`config.mk`:
```
export PLATFORM = ihp-sg13g2
export DESIGN_NAME = imem_byte_tx
export DESIGN_NICKNAME = d
export VERILOG_FILES = /design/src/rtl/imem_stream_pkg.sv /design/src/rtl/imem_tx_strobe_gen.sv /design/src/rtl/imem_byte_tx.sv
export SDC_FILE = /design/constraint.sdc
export NUM_CORES = 1
export LEC_CHECK = 0
export ABC_AREA = 1
export BUFFER_PORTS_ARGS = -buffer_cell sg13g2_buf_4
export CAP_MARGIN = 15
export CORE_ASPECT_RATIO = 0.7
export CORE_MARGIN = 20
export CORE_UTILIZATION = 50
export DETAILED_ROUTE_END_ITERATION = 6
export PLACE_DENSITY = 0.77
export SLEW_MARGIN = 40
export SYNTH_ARGS = -nofsm -noshare
export SYNTH_HDL_FRONTEND = slang
export SYNTH_HIERARCHICAL = 1
export SYNTH_SLANG_ARGS = --single-unit
```
`constraint.sdc`:
```
create_clock -name clk -period 1.1 [get_ports clk]
set_input_delay 0.33 -clock clk [delete_from_list [all_inputs] [get_ports clk]]
set_output_delay 0.33 -clock clk [all_outputs]
set_load 0.1 [all_outputs]
```
`src/rtl/imem_stream_pkg.sv`:
```
// Shared framing constants and FSM state encoding for the program-stream
// transmitter and its loader-side counterpart.
package imem_stream_pkg;

  localparam logic [7:0] SOF_BYTE = 8'hFE;
  localparam logic [7:0] EOF_BYTE = 8'hFF;
  localparam logic [7:0] PAD_BYTE = 8'h00;

  typedef enum logic [2:0] {
    ST_IDLE,
    ST_SOF,
    ST_FETCH,
    ST_DATA,
    ST_EOF,
    ST_PAD,
    ST_DONE
  } tx_state_e;

  // True when any byte of a word collides with the EOF marker.
  function automatic logic has_ff(input logic [31:0] w);
    return (w[31:24] == EOF_BYTE) || (w[23:16] == EOF_BYTE) ||
           (w[15:8]  == EOF_BYTE) || (w[7:0]   == EOF_BYTE);
  endfunction

endpackage

```
`src/rtl/imem_tx_strobe_gen.sv`:
```
// Byte window timer: strobe high for STB_HI cycles, then low for STB_LO,
// with byte_done marking the last cycle of each window. Holds at phase 0
// while run is low so the next window always starts from its high phase.
module imem_tx_strobe_gen #(
  parameter int STB_HI = 2,
  parameter int STB_LO = 2
) (
  input  logic clk,
  input  logic reset_n,
  input  logic run,
  output logic stb,
  output logic byte_done
);

  localparam int CW = 5;
  localparam logic [CW-1:0] HI_CNT = CW'(STB_HI);
  localparam logic [CW-1:0] LAST   = CW'(STB_HI + STB_LO - 1);

  logic [CW-1:0] cnt;

  // Phase counter wraps at the end of each window, back-to-back windows abut.
  always_ff @(posedge clk or negedge reset_n) begin
    if (!reset_n)                  cnt <= '0;
    else if (!run || cnt == LAST)  cnt <= '0;
    else                           cnt <= cnt + 1'b1;
  end

  assign stb       = run && (cnt < HI_CNT);
  assign byte_done = run && (cnt == LAST);

endmodule

```
`src/rtl/imem_byte_tx.sv`:
```
// Streams a program buffer as a byte frame: SOF, 4 bytes per word MSB
// first, EOF, PAD. Optional build macro IMEM_TX_FF_CHECK_EN aborts the
// frame (EOF+PAD, err_o instead of done_o) on a fetched word containing 0xFF.
module imem_byte_tx
  import imem_stream_pkg::*;
#(
  parameter int ADDR_W = 6,
  parameter int STB_HI = 2,
  parameter int STB_LO = 2
) (
  input  logic              clk,
  input  logic              reset_n,
  input  logic              start_i,
  input  logic [ADDR_W:0]   word_cnt_i,
  output logic [ADDR_W-1:0] rd_addr_o,
  input  logic [31:0]       rd_data_i,
  output logic [7:0]        byte_o,
  output logic              byte_stb_o,
  output logic              busy_o,
  output logic              done_o,
  output logic              err_o
);

  tx_state_e         state, nxt;
  logic [ADDR_W:0]   word_left;
  logic [ADDR_W-1:0] addr;
  logic [1:0]        byte_idx;
  logic [31:0]       shreg;
  logic              run, byte_done, word_bad;

`ifdef IMEM_TX_FF_CHECK_EN
  logic err_q;
  assign word_bad = has_ff(rd_data_i);
`else
  assign word_bad = 1'b0;
`endif

  assign run = (state == ST_SOF) || (state == ST_DATA) ||
               (state == ST_EOF) || (state == ST_PAD);

  imem_tx_strobe_gen #(.STB_HI(STB_HI), .STB_LO(STB_LO)) u_stb (
    .clk       (clk),
    .reset_n   (reset_n),
    .run       (run),
    .stb       (byte_stb_o),
    .byte_done (byte_done)
  );

  // State register.
  always_ff @(posedge clk or negedge reset_n) begin
    if (!reset_n) state <= ST_IDLE;
    else          state <= nxt;
  end

  // Next-state: byte states advance on window end, FETCH is a single cycle.
  always_comb begin
    nxt = state;
    case (state)
      ST_IDLE:  if (start_i) nxt = ST_SOF;
      ST_SOF:   if (byte_done) nxt = (word_left != '0) ? ST_FETCH : ST_EOF;
      ST_FETCH: nxt = word_bad ? ST_EOF : ST_DATA;
      ST_DATA:  if (byte_done && byte_idx == 2'd3)
                  nxt = (word_left != '0) ? ST_FETCH : ST_EOF;
      ST_EOF:   if (byte_done) nxt = ST_PAD;
      ST_PAD:   if (byte_done) nxt = ST_DONE;
      ST_DONE:  nxt = ST_IDLE;
      default:  nxt = ST_IDLE;
    endcase
  end

  // Word/byte bookkeeping; the address only advances when another word
  // follows, so it never wraps even for a full 2^ADDR_W-word frame.
  always_ff @(posedge clk or negedge reset_n) begin
    if (!reset_n) begin
      word_left <= '0;
      addr      <= '0;
      byte_idx  <= '0;
      shreg     <= '0;
    end else begin
      case (state)
        ST_IDLE: if (start_i) begin
          word_left <= word_cnt_i;
          addr      <= '0;
          byte_idx  <= '0;
        end
        ST_FETCH: begin
          shreg     <= rd_data_i;
          word_left <= word_left - 1'b1;
          byte_idx  <= '0;
          if (word_left > (ADDR_W+1)'(1)) addr <= addr + 1'b1;
        end
        ST_DATA: if (byte_done) begin
          shreg    <= {shreg[23:0], 8'h00};
          byte_idx <= byte_idx + 1'b1;
        end
        default: ;
      endcase
    end
  end

`ifdef IMEM_TX_FF_CHECK_EN
  // Abort flag, latched on a bad word and cleared at the next accepted start.
  always_ff @(posedge clk or negedge reset_n) begin
    if (!reset_n)                           err_q <= 1'b0;
    else if (state == ST_IDLE && start_i)   err_q <= 1'b0;
    else if (state == ST_FETCH && word_bad) err_q <= 1'b1;
  end
  assign done_o = (state == ST_DONE) && !err_q;
  assign err_o  = (state == ST_DONE) &&  err_q;
`else
  assign done_o = (state == ST_DONE);
  assign err_o  = 1'b0;
`endif

  // Byte mux: held for the whole window, zero outside byte states.
  always_comb begin
    byte_o = 8'h00;
    case (state)
      ST_SOF:  byte_o = SOF_BYTE;
      ST_DATA: byte_o = shreg[31:24];
      ST_EOF:  byte_o = EOF_BYTE;
      ST_PAD:  byte_o = PAD_BYTE;
      default: byte_o = 8'h00;
    endcase
  end

  assign rd_addr_o = addr;
  assign busy_o    = (state != ST_IDLE) && (state != ST_DONE);

endmodule

```
Word-level counts from Yosys, hierarchy flattened

Cells that the tools add are included.

Memories: 0
Memory bits (writable): 0
Register bits after elaboration: 55
Bits of input ports: 42
Output and inout bits: 18
ROM bits: 0
Logic and storage cells: 67
Latch bits: 0

Divide/modulo/power cells: 0
Multipliers: 0
Bitwise operators: 0
Shift-type cells: 0
Eq/ne operators: 16
Mux-type cells: 19
Reductions and logical operators: 20
Order comparisons: 2
Add/subtract/negate cells: 4

Operator list:

| cell                  | number |
|---|---|
| $pmux W32 S2          | 1 |
| $mux W32              | 1 |
| $pmux W8 S3           | 1 |
| $mux W3               | 6 |
| $pmux W3 S6           | 1 |
| $pmux W7 S2           | 1 |
| $mux W6               | 2 |
| $ne A2 B2 Y1 const B  | 6 |
| $pmux W6 S2           | 1 |
| $eq A3 B3 Y1 const B  | 3 |
| $gt A7 B1 Y1 const B  | 1 |
| $mux W7               | 1 |
| $reduce_bool A7 Y1    | 1 |
| $sub A7 B1 Y7 const B | 1 |
| $add A6 B1 Y6 const B | 1 |
| $eq A3 B2 Y1 const B  | 2 |
| $pmux W2 S3           | 1 |
| $reduce_and A3 Y1     | 2 |
| $reduce_bool A3 Y1    | 2 |
| $add A5 B1 Y5 const B | 1 |
| $eq A5 B2 Y1 const B  | 1 |
| $lt A5 B2 Y1 const B  | 1 |
| $mux W5               | 1 |
| $reduce_and A5 Y1     | 1 |
| 12 further kinds      | 21 |

Depth between registers and ports, before layout

Gate-level depths: netlist of the first run.

Depth after elaboration: 8
Gate-level depth with buffers: 11
Depth with buffers taken out: 9

Hierarchy

The synthesis of the first run kept the hierarchy.

Modules (own cells, without submodules):

| module             | area each (um2) | cells each | instances | sequential area each (um2) |
|---|---|---|---|---|
| imem_byte_tx       | 4,635.0         | 319        | 1         | 2,449.4 |
| imem_tx_strobe_gen | 453.6           | 28         | 1         | 244.9 |

Worst setup path after synthesis of the first run

No wires, ideal clock.

Path type: register to output
From: reg state[1]
To: out busy_o
Data arrival time: 1,584 ps
Data required time: 770 ps
Path buffers: 0
Stages on the path, launching flop included: 4
Path slack: -814 ps
Cells stage by stage: dfrbpq_1 -> nand2_1 -> nor2_1 -> a21oi_1

Cells in the longest elaborated chain, start to end: 2
Elaborated cells on any way between the ends: 3
Classes of those cells: eq/ne (1); reduce/logical (2)

RTL lines:

| element                                                   | RTL line            | source |
|---|---|---|
| start, declared                                           | imem_byte_tx.sv:24  | `tx_state_e state, nxt;` |
| start signal, assigned                                    | imem_byte_tx.sv:52  | `else state <= nxt;` |
| $ne A3 B3 Y1 / $reduce_bool A3 Y1 (equally long branches) | imem_byte_tx.sv:128 | `assign busy_o = (state != ST_IDLE) && (state != ST_DONE);` |
| $logic_and A1 B1 Y1 *                                     | imem_byte_tx.sv:128 |  |
| end, declared                                             | imem_byte_tx.sv:19  | `output logic busy_o,` |

Mark *: on every way between the ends. The rest lies on a longest branch, timed or not.

Worst setup path after layout of the first run

From: reg state[1]
To: out byte_o[0]

Cells in the longest elaborated chain, start to end: 2
Elaborated cells on any way between the ends: 4
Classes of those cells: eq/ne (3); mux (1)

RTL lines:

| element                              | RTL line            | source |
|---|---|---|
| $eq A3 B3 Y1 (tied with other cells) | imem_byte_tx.sv:118 | `case (state)` |
| $pmux W8 S3 *                        | imem_byte_tx.sv:118 |  |
| end, declared                        | imem_byte_tx.sv:17  | `output logic [7:0] byte_o,` |

Marked as above.

==> results of run 1 <==
[sequential cells by signal, summed over array words and instances (netlist names)]
| register | flops |
|---|---|
| state | 3 |
| word_left | 7 |
| byte_idx | 2 |
| shreg | 32 |
| rd_addr_o | 6 |
| u_stb/cnt | 5 |
[critical path, cell delays in order (launching register included)]
cell,delay (ps)
dfrbpq_2,210
inv_4,30
nor2_2,60
nand2_2,100
buf_2,110
o21ai_1,170
buf_8,160
[how the worst max path moves through the flow]
stage	endpoint	from	slack, ps
final	byte_o[0]	state[1]	-310
after global routing	byte_o[0]	state[1]	-410
after CTS	byte_o[5]	state[1]	-290
after detailed placement	byte_o[5]	state[1]	-80
after global placement	byte_o[5]	state[1]	-20
after floorplan	byte_o[0]	state[1]	-530
[kinds of logic (layout without fill, tap and decap cells)]
family | after synthesis | after routing | synth area share (%)
other | 1 | 1 | 0.143
buffers and inverters | 69 | 218 | 8.34
AO/OA/AOI/OAI | 97 | 97 | 18.3
AND/OR/NAND/NOR | 122 | 122 | 19.4
XOR/XNOR | 3 | 3 | 0.856
flip-flops | 55 | 55 | 52.9
[layout make-up]
class | count | area [µm²]
Clock buffer | 15 | 174
Clock inverter | 1 | 5.44
Fill cell | 357 | 1910
Inverter | 55 | 332
Multi-Input combinational cell | 222 | 2200
Sequential cell | 55 | 2700
Tie cell | 1 | 7.26
Timing Repair Buffer | 147 | 2200
[placed cells by master, fill, tap and decap left out, types with 7 or more instances in the layout]
cell / synthesis / layout
inv_1: 53 / 50
nor2_1: 25 / 21
a21oi_2: 1 / 22
buf_8: 0 / 27
buf_4: 1 / 58
buf_2: 5 / 16
nand2_2: 6 / 27
buf_1: 8 / 53
o21ai_1: 38 / 38
buf_16: 0 / 8
a21oi_1: 35 / 14
a22oi_1: 22 / 22
nand3_1: 10 / 10
nor2_2: 3 / 7
dfrbpq_1: 55 / 50
nand2_1: 58 / 37
[routing by layer]
metal / vias to the layer above / global-route usage (%) / wire length, µm
Metal1: 1474 / - / -
Metal2: 1291 / 20.6 / 6430
Metal3: 65 / 12.5 / 4930
Metal4: 6 / 0.0910 / 326
Metal5: - / 0 / 17
[what timing repair did]
action	CTS	global route
cloned	0	0
pin swaps	18	20
resized for setup	80	27
endpoints found under the setup margin	44	60
setup buffers	12	10
[power groups by stage]
stage                     Combinational [mW]  Clock (mW)  Sequential [mW]
after floorplan                         2.78           0             4.31
after global placement                  4.26           0             4.21
after detailed placement                4.35           0             4.23
after CTS                               5.65       0.814             4.23
after global routing                    6.56       0.883             4.30
final                                   6.14       0.810             4.25
[metrics by stage]
stage	cell area, µm²	util [%]	power [mW]	setup TNS, ps
after floorplan	5190	-	7.09	-4560
after global placement	6500	68.2	8.47	-42.2
after detailed placement	6500	68.2	8.58	-673
after CTS	7380	77.4	10.7	-3450
after global routing	7620	80.0	11.7	-12080
final	7620	80.0	11.2	-7450
==> impl_results.md, run 1 <==
- Outcome: finished with violations
- Failing checks: negative setup slack
- Pwr/cell area: roughly 1500 mW/mm²
- Critical Path End Type: output port
- Minimum clock period: 1410 ps
- Crit path max fanout: 3
- R2R Setup Slk: -200 ps
- IO buf count: 58
- Worst EP required: 770 ps
- R2R depth: 13
- Most frequent cell after synthesis: nand2_1
- Synth top cells by count: nand2_1 (58), dfrbpq_1 (55), inv_1 (53)
- Max Clk Rate: 0.710 GHz
- Row count: 21
- WL/cell: 23.6 µm
- Die ar.: 0.0200 mm²
- Fin Clk Skew: 5.71 ps
- Hold Slack: 256 ps
- Initial antenna violation count: 0
- Worst skew pair latency: 240 ps
- Post-Syn Nets: 389
- Inst Count DP: 458
- Fin crit share: 128%
- H-tree depth: 3
- Ant diodes: 0
- Max Root-Sink Buffers: 2
- DRC Markers: 0
- Share of cells above drive strength 1: 37.1%
- Aggregate routed wire length: 11,700 µm
- Final antenna-violating net count: 0
- Fin cells: 496
- DR vias: 2,836
- Root buf cell: buf_4
- Post-Syn Area per Cell: 14.7 µm²
- Core area: 0.00953 mm²
- Fin. max-slew vios: 0
- Worst reg2reg path startpoint: state[2]
- Net Switching: 4.11 mW
- Total global routing overflow: 0
- CTS Buf Count: 9
- LEAKAGE: between 150 and 200 nW
- Post-CTS Hold Fix Bufs: 0
- Slew @ Worst Pin: 198 ps
- Synth Instances: 347
- Drt initial violations: 149
- FF-to-FF End: state[0]
- Die height: between 100 and 150 µm
- Max-slew headroom: around 92%
- Largest net degree at the start of global routing: 9
- Pins over their fanout limit: 0
- Post-synth top area cell: dfrbpq_1
- Via density: 5.72
- CTS sink count: 55
- Post-synth top area share: 52.9%
- Die width: 161 µm
- Top Ports: 60
- Clock network fraction of total power: 7.2%
- Critical path arrival: 1080 ps
- Area contributors post-synth: dfrbpq_1 (53%), nand2_1 (8.3%), o21ai_1 (6.8%)
- Sequential element share of the synthesized area: 52.9%
- Fin nets: 533
- HP Class: in -> reg
- Placer Congestion: 0.515
- Crit Path Class: reg -> out
- Register clock-pin slew on the reported worst setup and hold paths: 50 ps
- DP Wirelength: 8070 µm
- Critical Path Start Type: register
- Fin worst setup slack: -309 ps
- Peak supply drop: 0.0214 V
- Max-cap check violation count: 0
- Final setup vio count: 48
- Hold_sp: rd_data_i[0]
- Area grow syn2layout: 49.7%
- RSZ-0062 raised after global routing: yes
- TritonCTS clock tree: built
- Switch share: 36.6%
- Starting Density: 53.4%
- Final hold violations: 0
- Flop pwr share: 37.9%
- Synthesis warning total: 4
- 1st-pass router iterations: 4
- Gate power share: a little over half
- Hold endpoint: shreg[0]
- Vias in the first global route: 2,878
- Number of synthesized register bits: 55
- Place WS: -83.0 ps
- Top_reg_cell synth: dfrbpq_1
- Yosys cell types: 25
- Worst hold stages: 3
- Synth Cell Area: slightly above 0.005 mm²
- Internal: slightly above 7 mW
- GR Util All Layers: 8.04%
- Well Taps: 0
- Global-route wire length before repair: 18,400 µm
Note: power is estimated with default switching activity, not from simulation.
==> run 2, diff against run 1 <==
--- a/config.mk
+++ b/config.mk
@@ -15,2 +15,3 @@
 export PLACE_DENSITY = 0.77
+export SETUP_SLACK_MARGIN = 0.2
 export SLEW_MARGIN = 40
==> constraint.sdc (replaced) <==
create_clock -name clk -period 1.1 [get_ports clk]
set_input_delay 0.22 -clock clk [delete_from_list [all_inputs] [get_ports clk]]
set_output_delay 0.22 -clock clk [all_outputs]
set_load 0.1 [all_outputs]
==> run 2 against run 1 <==
The run still ends with negative setup slack unresolved. Combinational power decreased by 13%. Register-to-register slack improved by 90 ps. Largest cell class unchanged. Sequential power about the same.
==> impl_results.md, run 2 (synthesis gave the netlist of run 1 again) <==
- Worst skew pair latency: 240 ps
- Register clock-pin slew on the reported worst setup and hold paths: 60 ps
- Outcome: finished with violations
- LEAKAGE: between 200 and 250 nW
- Fin. max-slew vios: 0
- Top reg by flops: shreg
- HP Class: in -> reg
- Starting Density: between 50% and 60%
- Place WS: -77.9 ps
- Inst Count DP: 438
- CTS Buf Count: 9
- WL/cell: 23.3 µm
- Minimum clock period: 1250 ps
- Pwr/cell area: 1440 mW/mm²
- Critical Path Start Type: register
- Final setup vio count: 50
- Worst reg2reg path startpoint: state[2]
- Worst hold stages: 3
- Final instance area: 0.00722 mm²
- Top Ports: 60
- Area grow syn2layout: 41.9%
- Drt initial violations: between 100 and 150
- DRC Markers: 0
- Global-route wire length before repair: 17,400 µm
- Hold_sp: rd_data_i[7]
- Vias in the first global route: ~2,900
- Commonest non-fill, non-tap cell in the layout: buf_4
- 1st-pass router iterations: 4
- Critical Path End Type: output port
- Initial antenna violation count: 0
- Largest net degree at the start of global routing: 9
- Pins over their fanout limit: 0
- Ant diodes: 0
- Aggregate routed wire length: 11,200 µm
- Hold endpoint: shreg[7]
- R2R depth: 10
- Core area: 0.00953 mm²
- Fin cells: 479
- Critical path arrival: 1030 ps
- Commonest cells after routing, fill and taps aside: buf_4 (59), inv_1 (47), dfrbpq_1 (46)
- DP Wirelength: 8180 µm
- Final hold violations: 0
- Root buf cell: buf_4
- Post-DP Area: 0.00645 mm²
- Max Root-Sink Buffers: 2
- CTS sink count: 55
- DR vias: 2,746
- Critical path launch point: state[1]
- Final antenna-violating net count: 0
- Filler cells: 414
- Worst EP required: 880 ps
- Fin worst setup slack: -146 ps
- Crit path max fanout: 3
- Fin Clk Skew: 8.25 ps
- Failing checks: negative setup slack
- RSZ-0062 raised after global routing: yes
- FF-to-FF End: shreg[26]
- Max reg flops: 32
- Setup_tns: -3160 ps
- Slew @ Worst Pin: between 200 and 250 ps
- R2R Setup Slk: -110 ps
- Max-slew headroom: 90.7%
- Share of cells above drive strength 1: 39.2%
- Fin crit share: 113%
- TritonCTS clock tree: built
- Peak supply drop: 0.0278 V
- Hold Slack: about 150 ps
- Total global routing overflow: 0
- IO buf count: between 50 and 60
- GR Util All Layers: 7.51%
- Placer Congestion: 0.503
- Row count: 21
- H-tree depth: 3
- Crit Path Class: reg -> out
- Via density: 5.73
- Die width: 161 µm
- Max-cap check violation count: 0
- Well Taps: 0
- Fin nets: 516
- Die ar.: around 0.020 mm²
- Die height: 124 µm
- Max Clk Rate: 0.802 GHz
==> run 2: cell count changes in the layout (fill, tap and decap cells not counted), sizes merged <==
cell	change
buf	-17
==> run 2: cell type report <==
type	instances	area (µm²)	area share (%)
tie	1	7.26	0.101
inverter	55	330	4.57
timing repair buffer	130	1790	24.8
sequential	55	2710	37.5
clock buffer	15	174	2.41
clock inverter	1	5.44	0.0754
multi-input combinational	222	2200	30.5
==> run 2: critical path: stages, from the launching register on <==
cell and delay (ps):
dfrbpq_2 220, inv_4 30, nor2_2 60, nand2_2 80
buf_1 100, o21ai_1 150, buf_8 150
==> run 2: worst max path at each step <==
stage,to,slack [ps]
finish,byte_o[0],-150
floorplan,byte_o[0],-420
detailed placement,shreg[26],-80
global placement,shreg[25],-40
CTS,byte_o[2],-140
global route,byte_o[2],-220
==> run 2: timing repair <==
action | CTS | global route
gates resized for setup | 50 | 17
setup endpoints to repair | 62 | 67
hold buffers | 0 | 0
pin swaps | 19 | 12
setup buffers | 19 | 6
==> run 2: per-stage QoR <==
stage / total power [mW] / util, %
floorplan: 7.53 / -
global placement: 8.47 / 67.7
detailed placement: 8.58 / 67.7
global route: 10.9 / 75.8
finish: 10.4 / 75.8
CTS: 10.2 / 74.5
==> run 2: where the power goes <==
group | switching [mW] | internal (mW)
registers | 0.336 | 3.91
clock network | 0.440 | 0.366
logic | 3.13 | 2.24
total | 3.91 | 6.51
==> run 2: metal layers <==
metal / routed length (µm) / part of all wire (%) / track usage [%] / vias to the layer above
Metal5: 0 / 0 / 0 / -
Metal2: 5820 / 52 / 17.8 / 1248
Metal1: - / - / - / 1438
Metal3: 5060 / 45 / 12.8 / 60
Metal4: 278 / 2.5 / 0 / 0
==> run 3, diff against run 2 <==
- ABC_AREA: 1 -> default
- CAP_MARGIN: 15 -> default
- PLACE_DENSITY: 0.77 -> 0.76
==> run 3 against run 2 <==
The run still ends with negative setup slack unresolved. Hold slack better by 5.0 ps. Register-to-register slack worse by 20 ps. Worst setup slack worse by 25 ps. Power is 9.5% lower. Non-clock buffer count is 5 higher. Cell count is 4.0% lower. Combinational power is 17% lower. Clock-buffer cell count stayed put. Flip-flop and latch count stayed put. Critical endpoint unchanged. Largest power group unchanged.
==> impl_results.md, run 3 <==
- Outcome: finished with violations
- Failing checks: negative setup slack
- Largest net degree at the start of global routing: 9
- Pins over their fanout limit: 0
- Synth Cell Area: 0.00529 mm²
- Max reg flops: 32
- Register clock-pin slew on the reported worst setup and hold paths: approximately 50 ps
- Synth top cells by count: dfrbpq_1 (55), o21ai_1 (49), nand2_1 (41)
- Core area: 0.0102 mm²
- Share of cells above drive strength 1: between 30% and 40%
- Final instance area: 0.00725 mm²
- Root buf cell: buf_4
- 1st-pass router iterations: 4
- Worst hold stages: 3
- Crit Path Class: reg -> out
- Post-synth top area cell: dfrbpq_1
- Aggregate routed wire length: 11,000 µm
- CP cell instances: nor2b_2, buf_2, and2_1, nand2_1, o21ai_1, buf_8
- Place WS: -175 ps
- Inst Count DP: 431
- Placer Congestion: slightly above 0.5
- GR Util All Layers: around 7.4%
- CP bufs+invs: 2
- Worst EP required: 880 ps
- R2R Setup Slk: -130 ps
- Worst Setup EP: byte_o[0]
- WL/cell: about 24 µm
- Post-DP Area: 0.00656 mm²
- LEAKAGE: 243 nW
- Top reg by flops: shreg
- Die width: around 160 µm
- Largest delay share family, worst path: simple AND/OR/NAND/NOR gates
- Fin crit share: 116%
- CP Depth: 6
- Post-Syn Area per Cell: 16.2 µm²
- IO buf count: 58
- Crit path max fanout: 4
- Max Clk Rate: ~0.79 GHz
- FF-to-FF End: state[2]
- Clock network fraction of total power: between 8 and 9%
- Fin worst setup slack: -171 ps
- Gate power share: a little under half
- Starting Density: 52.0%
- Worst reg2reg path startpoint: state[0]
- Max Root-Sink Buffers: 2
- Number of synthesized register bits: 55
- Commonest non-fill, non-tap cell in the layout: buf_4
- Sequential element share of the synthesized area: 50.9%
- Final antenna-violating net count: 0
- Final setup vio count: 49
- Internal: 6.29 mW
- Critical path's largest stage delay: 190 ps
- Die height: 126 µm
- R2R depth: 10
- DP Wirelength: 8400 µm
- Die ar.: 0.0205 mm²
- Yosys cell types: 33
- Well Taps: 0
- Row count: 22
- DRC Markers: 0
- Filler cells: 482
- Setup_tns: -5160 ps
- Final hold violations: 0
- Peak supply drop: approximately 0.019 V
- Top Ports: 60
- Fin util: 71.2%
- Area contributors post-synth: dfrbpq_1 (51%), o21ai_1 (8.4%), nand2_1 (5.6%)
- Switch share: 33.3%
- Fin. max-slew vios: 0
- DR vias: 2,653
- Post-synth top area share: a little over 50%
- Minimum clock period: 1270 ps
- RSZ-0062 raised after global routing: yes
- Global-route wire length before repair: 17,300 µm
- Synthesis warning total: 4
- Synth Instances: 327
- Post-Syn Nets: 369
- Initial antenna violation count: 0
- Via density: 5.77
- Net Switching: 3.15 mW
- CTS sink count: 55
- TritonCTS clock tree: built
- Critical path launch point: state[0]
- Fin cells: 460
- CTS Buf Count: 9
- Critical Path Start Type: register
- Slew @ Worst Pin: 223 ps
- Worst skew pair latency: 240 ps
- Pwr/cell area: 1300 mW/mm²
- Ant diodes: 0
- Drt initial violations: between 100 and 150
- Critical path arrival: 1050 ps
- Flop pwr share: 44.3%
- Post-CTS Hold Fix Bufs: 0
- Vias in the first global route: 2,772
- Max-cap check violation count: 0
- Most frequent cell after synthesis: dfrbpq_1
- Commonest cells after routing, fill and taps aside: buf_4 (57), o21ai_1 (49), dfrbpq_1 (47)
- Total global routing overflow: 0
- Fin nets: 497
- Max-slew headroom: 91.1%
- Critical Path End Type: output port
- Overall power: 9.44 mW
- H-tree depth: 3
- Critical-path top delay cell: dfrbpq_1
- HP Class: in -> reg
- Fin Clk Skew: about 6.7 ps
- Top_reg_cell synth: dfrbpq_1
- Area grow syn2layout: 37.0%
- Hold Slack: 150 ps
-- run 3: cell types whose count changed in the layout (fill, tap and decap cells not counted), sizes merged, moves of 5 or more --
cell    before  now
a21o         0    8
a21oi       36   22
a22oi       22   16
and2         0   24
buf        145  150
inv         56   18
nand2       64   42
nand2b       3   14
nor2        28   15
o21ai       38   49
-- run 3: repair_timing --
action,4_1_cts,5_1_grt
setup endpoints to repair,61,66
resized for setup,50,13
setup buffers,7,6
gates cloned,0,0
pin swaps,20,8
-- run 3: kinds of logic (layout without fill, tap and decap cells) --
logic type / after synthesis / after routing / synth area share (%)
flops: 55 / 55 / 50.9
compound gates: 97 / 97 / 17.9
xor+xnor: 6 / 6 / 1.65
other cells: 1 / 1 / 0.137
buf+inv: 35 / 168 / 6.72
mux: 3 / 3 / 1.03
simple gates: 130 / 130 / 21.6
-- run 3: power by group through the flow --
stage	combinational, mW	clock (mW)	sequential (mW)
floorplan	2.46	0	4.42
global placement	3.53	0	4.15
detailed placement	3.62	0	4.17
CTS	4.18	0.818	4.15
global route	4.76	0.895	4.23
finish	4.45	0.806	4.18
-- run 3: final cells by class --
class	count	area, µm²	share of cell area, %
clock inverter	1	5.44	0.0751
timing repair buffer	135	1880	25.9
sequential	55	2710	37.4
multi-input combinational	236	2360	32.6
clock buffer	15	174	2.40
tie	1	7.26	0.100
inverter	17	109	1.50
-- run 3: worst reg2reg max path: cells and delay by family (launching register included) --
kind | cells | stage delay, ps
AO/OA/AOI/OAI | 3 | 280
flip-flops | 1 | 190
AND/OR/NAND/NOR | 6 | 520
buffers and inverters | 1 | 100
-- run 3: worst min-delay path by stage --
stage	startpoint	to
CTS	rd_data_i[3]	shreg[3]
floorplan	shreg[13]	shreg[13]
global route	rd_data_i[2]	shreg[2]
global placement	shreg[19]	shreg[19]
detailed placement	shreg[27]	shreg[27]
finish	rd_data_i[2]	shreg[2]
-- run 3: routing by layer --
metal   wire length, µm  track usage [%]  share of wire [%]
Metal5                0                0                  0
Metal4              186                0                1.7
Metal3             5110             12.4                 47
Metal2             5680             17.6                 52
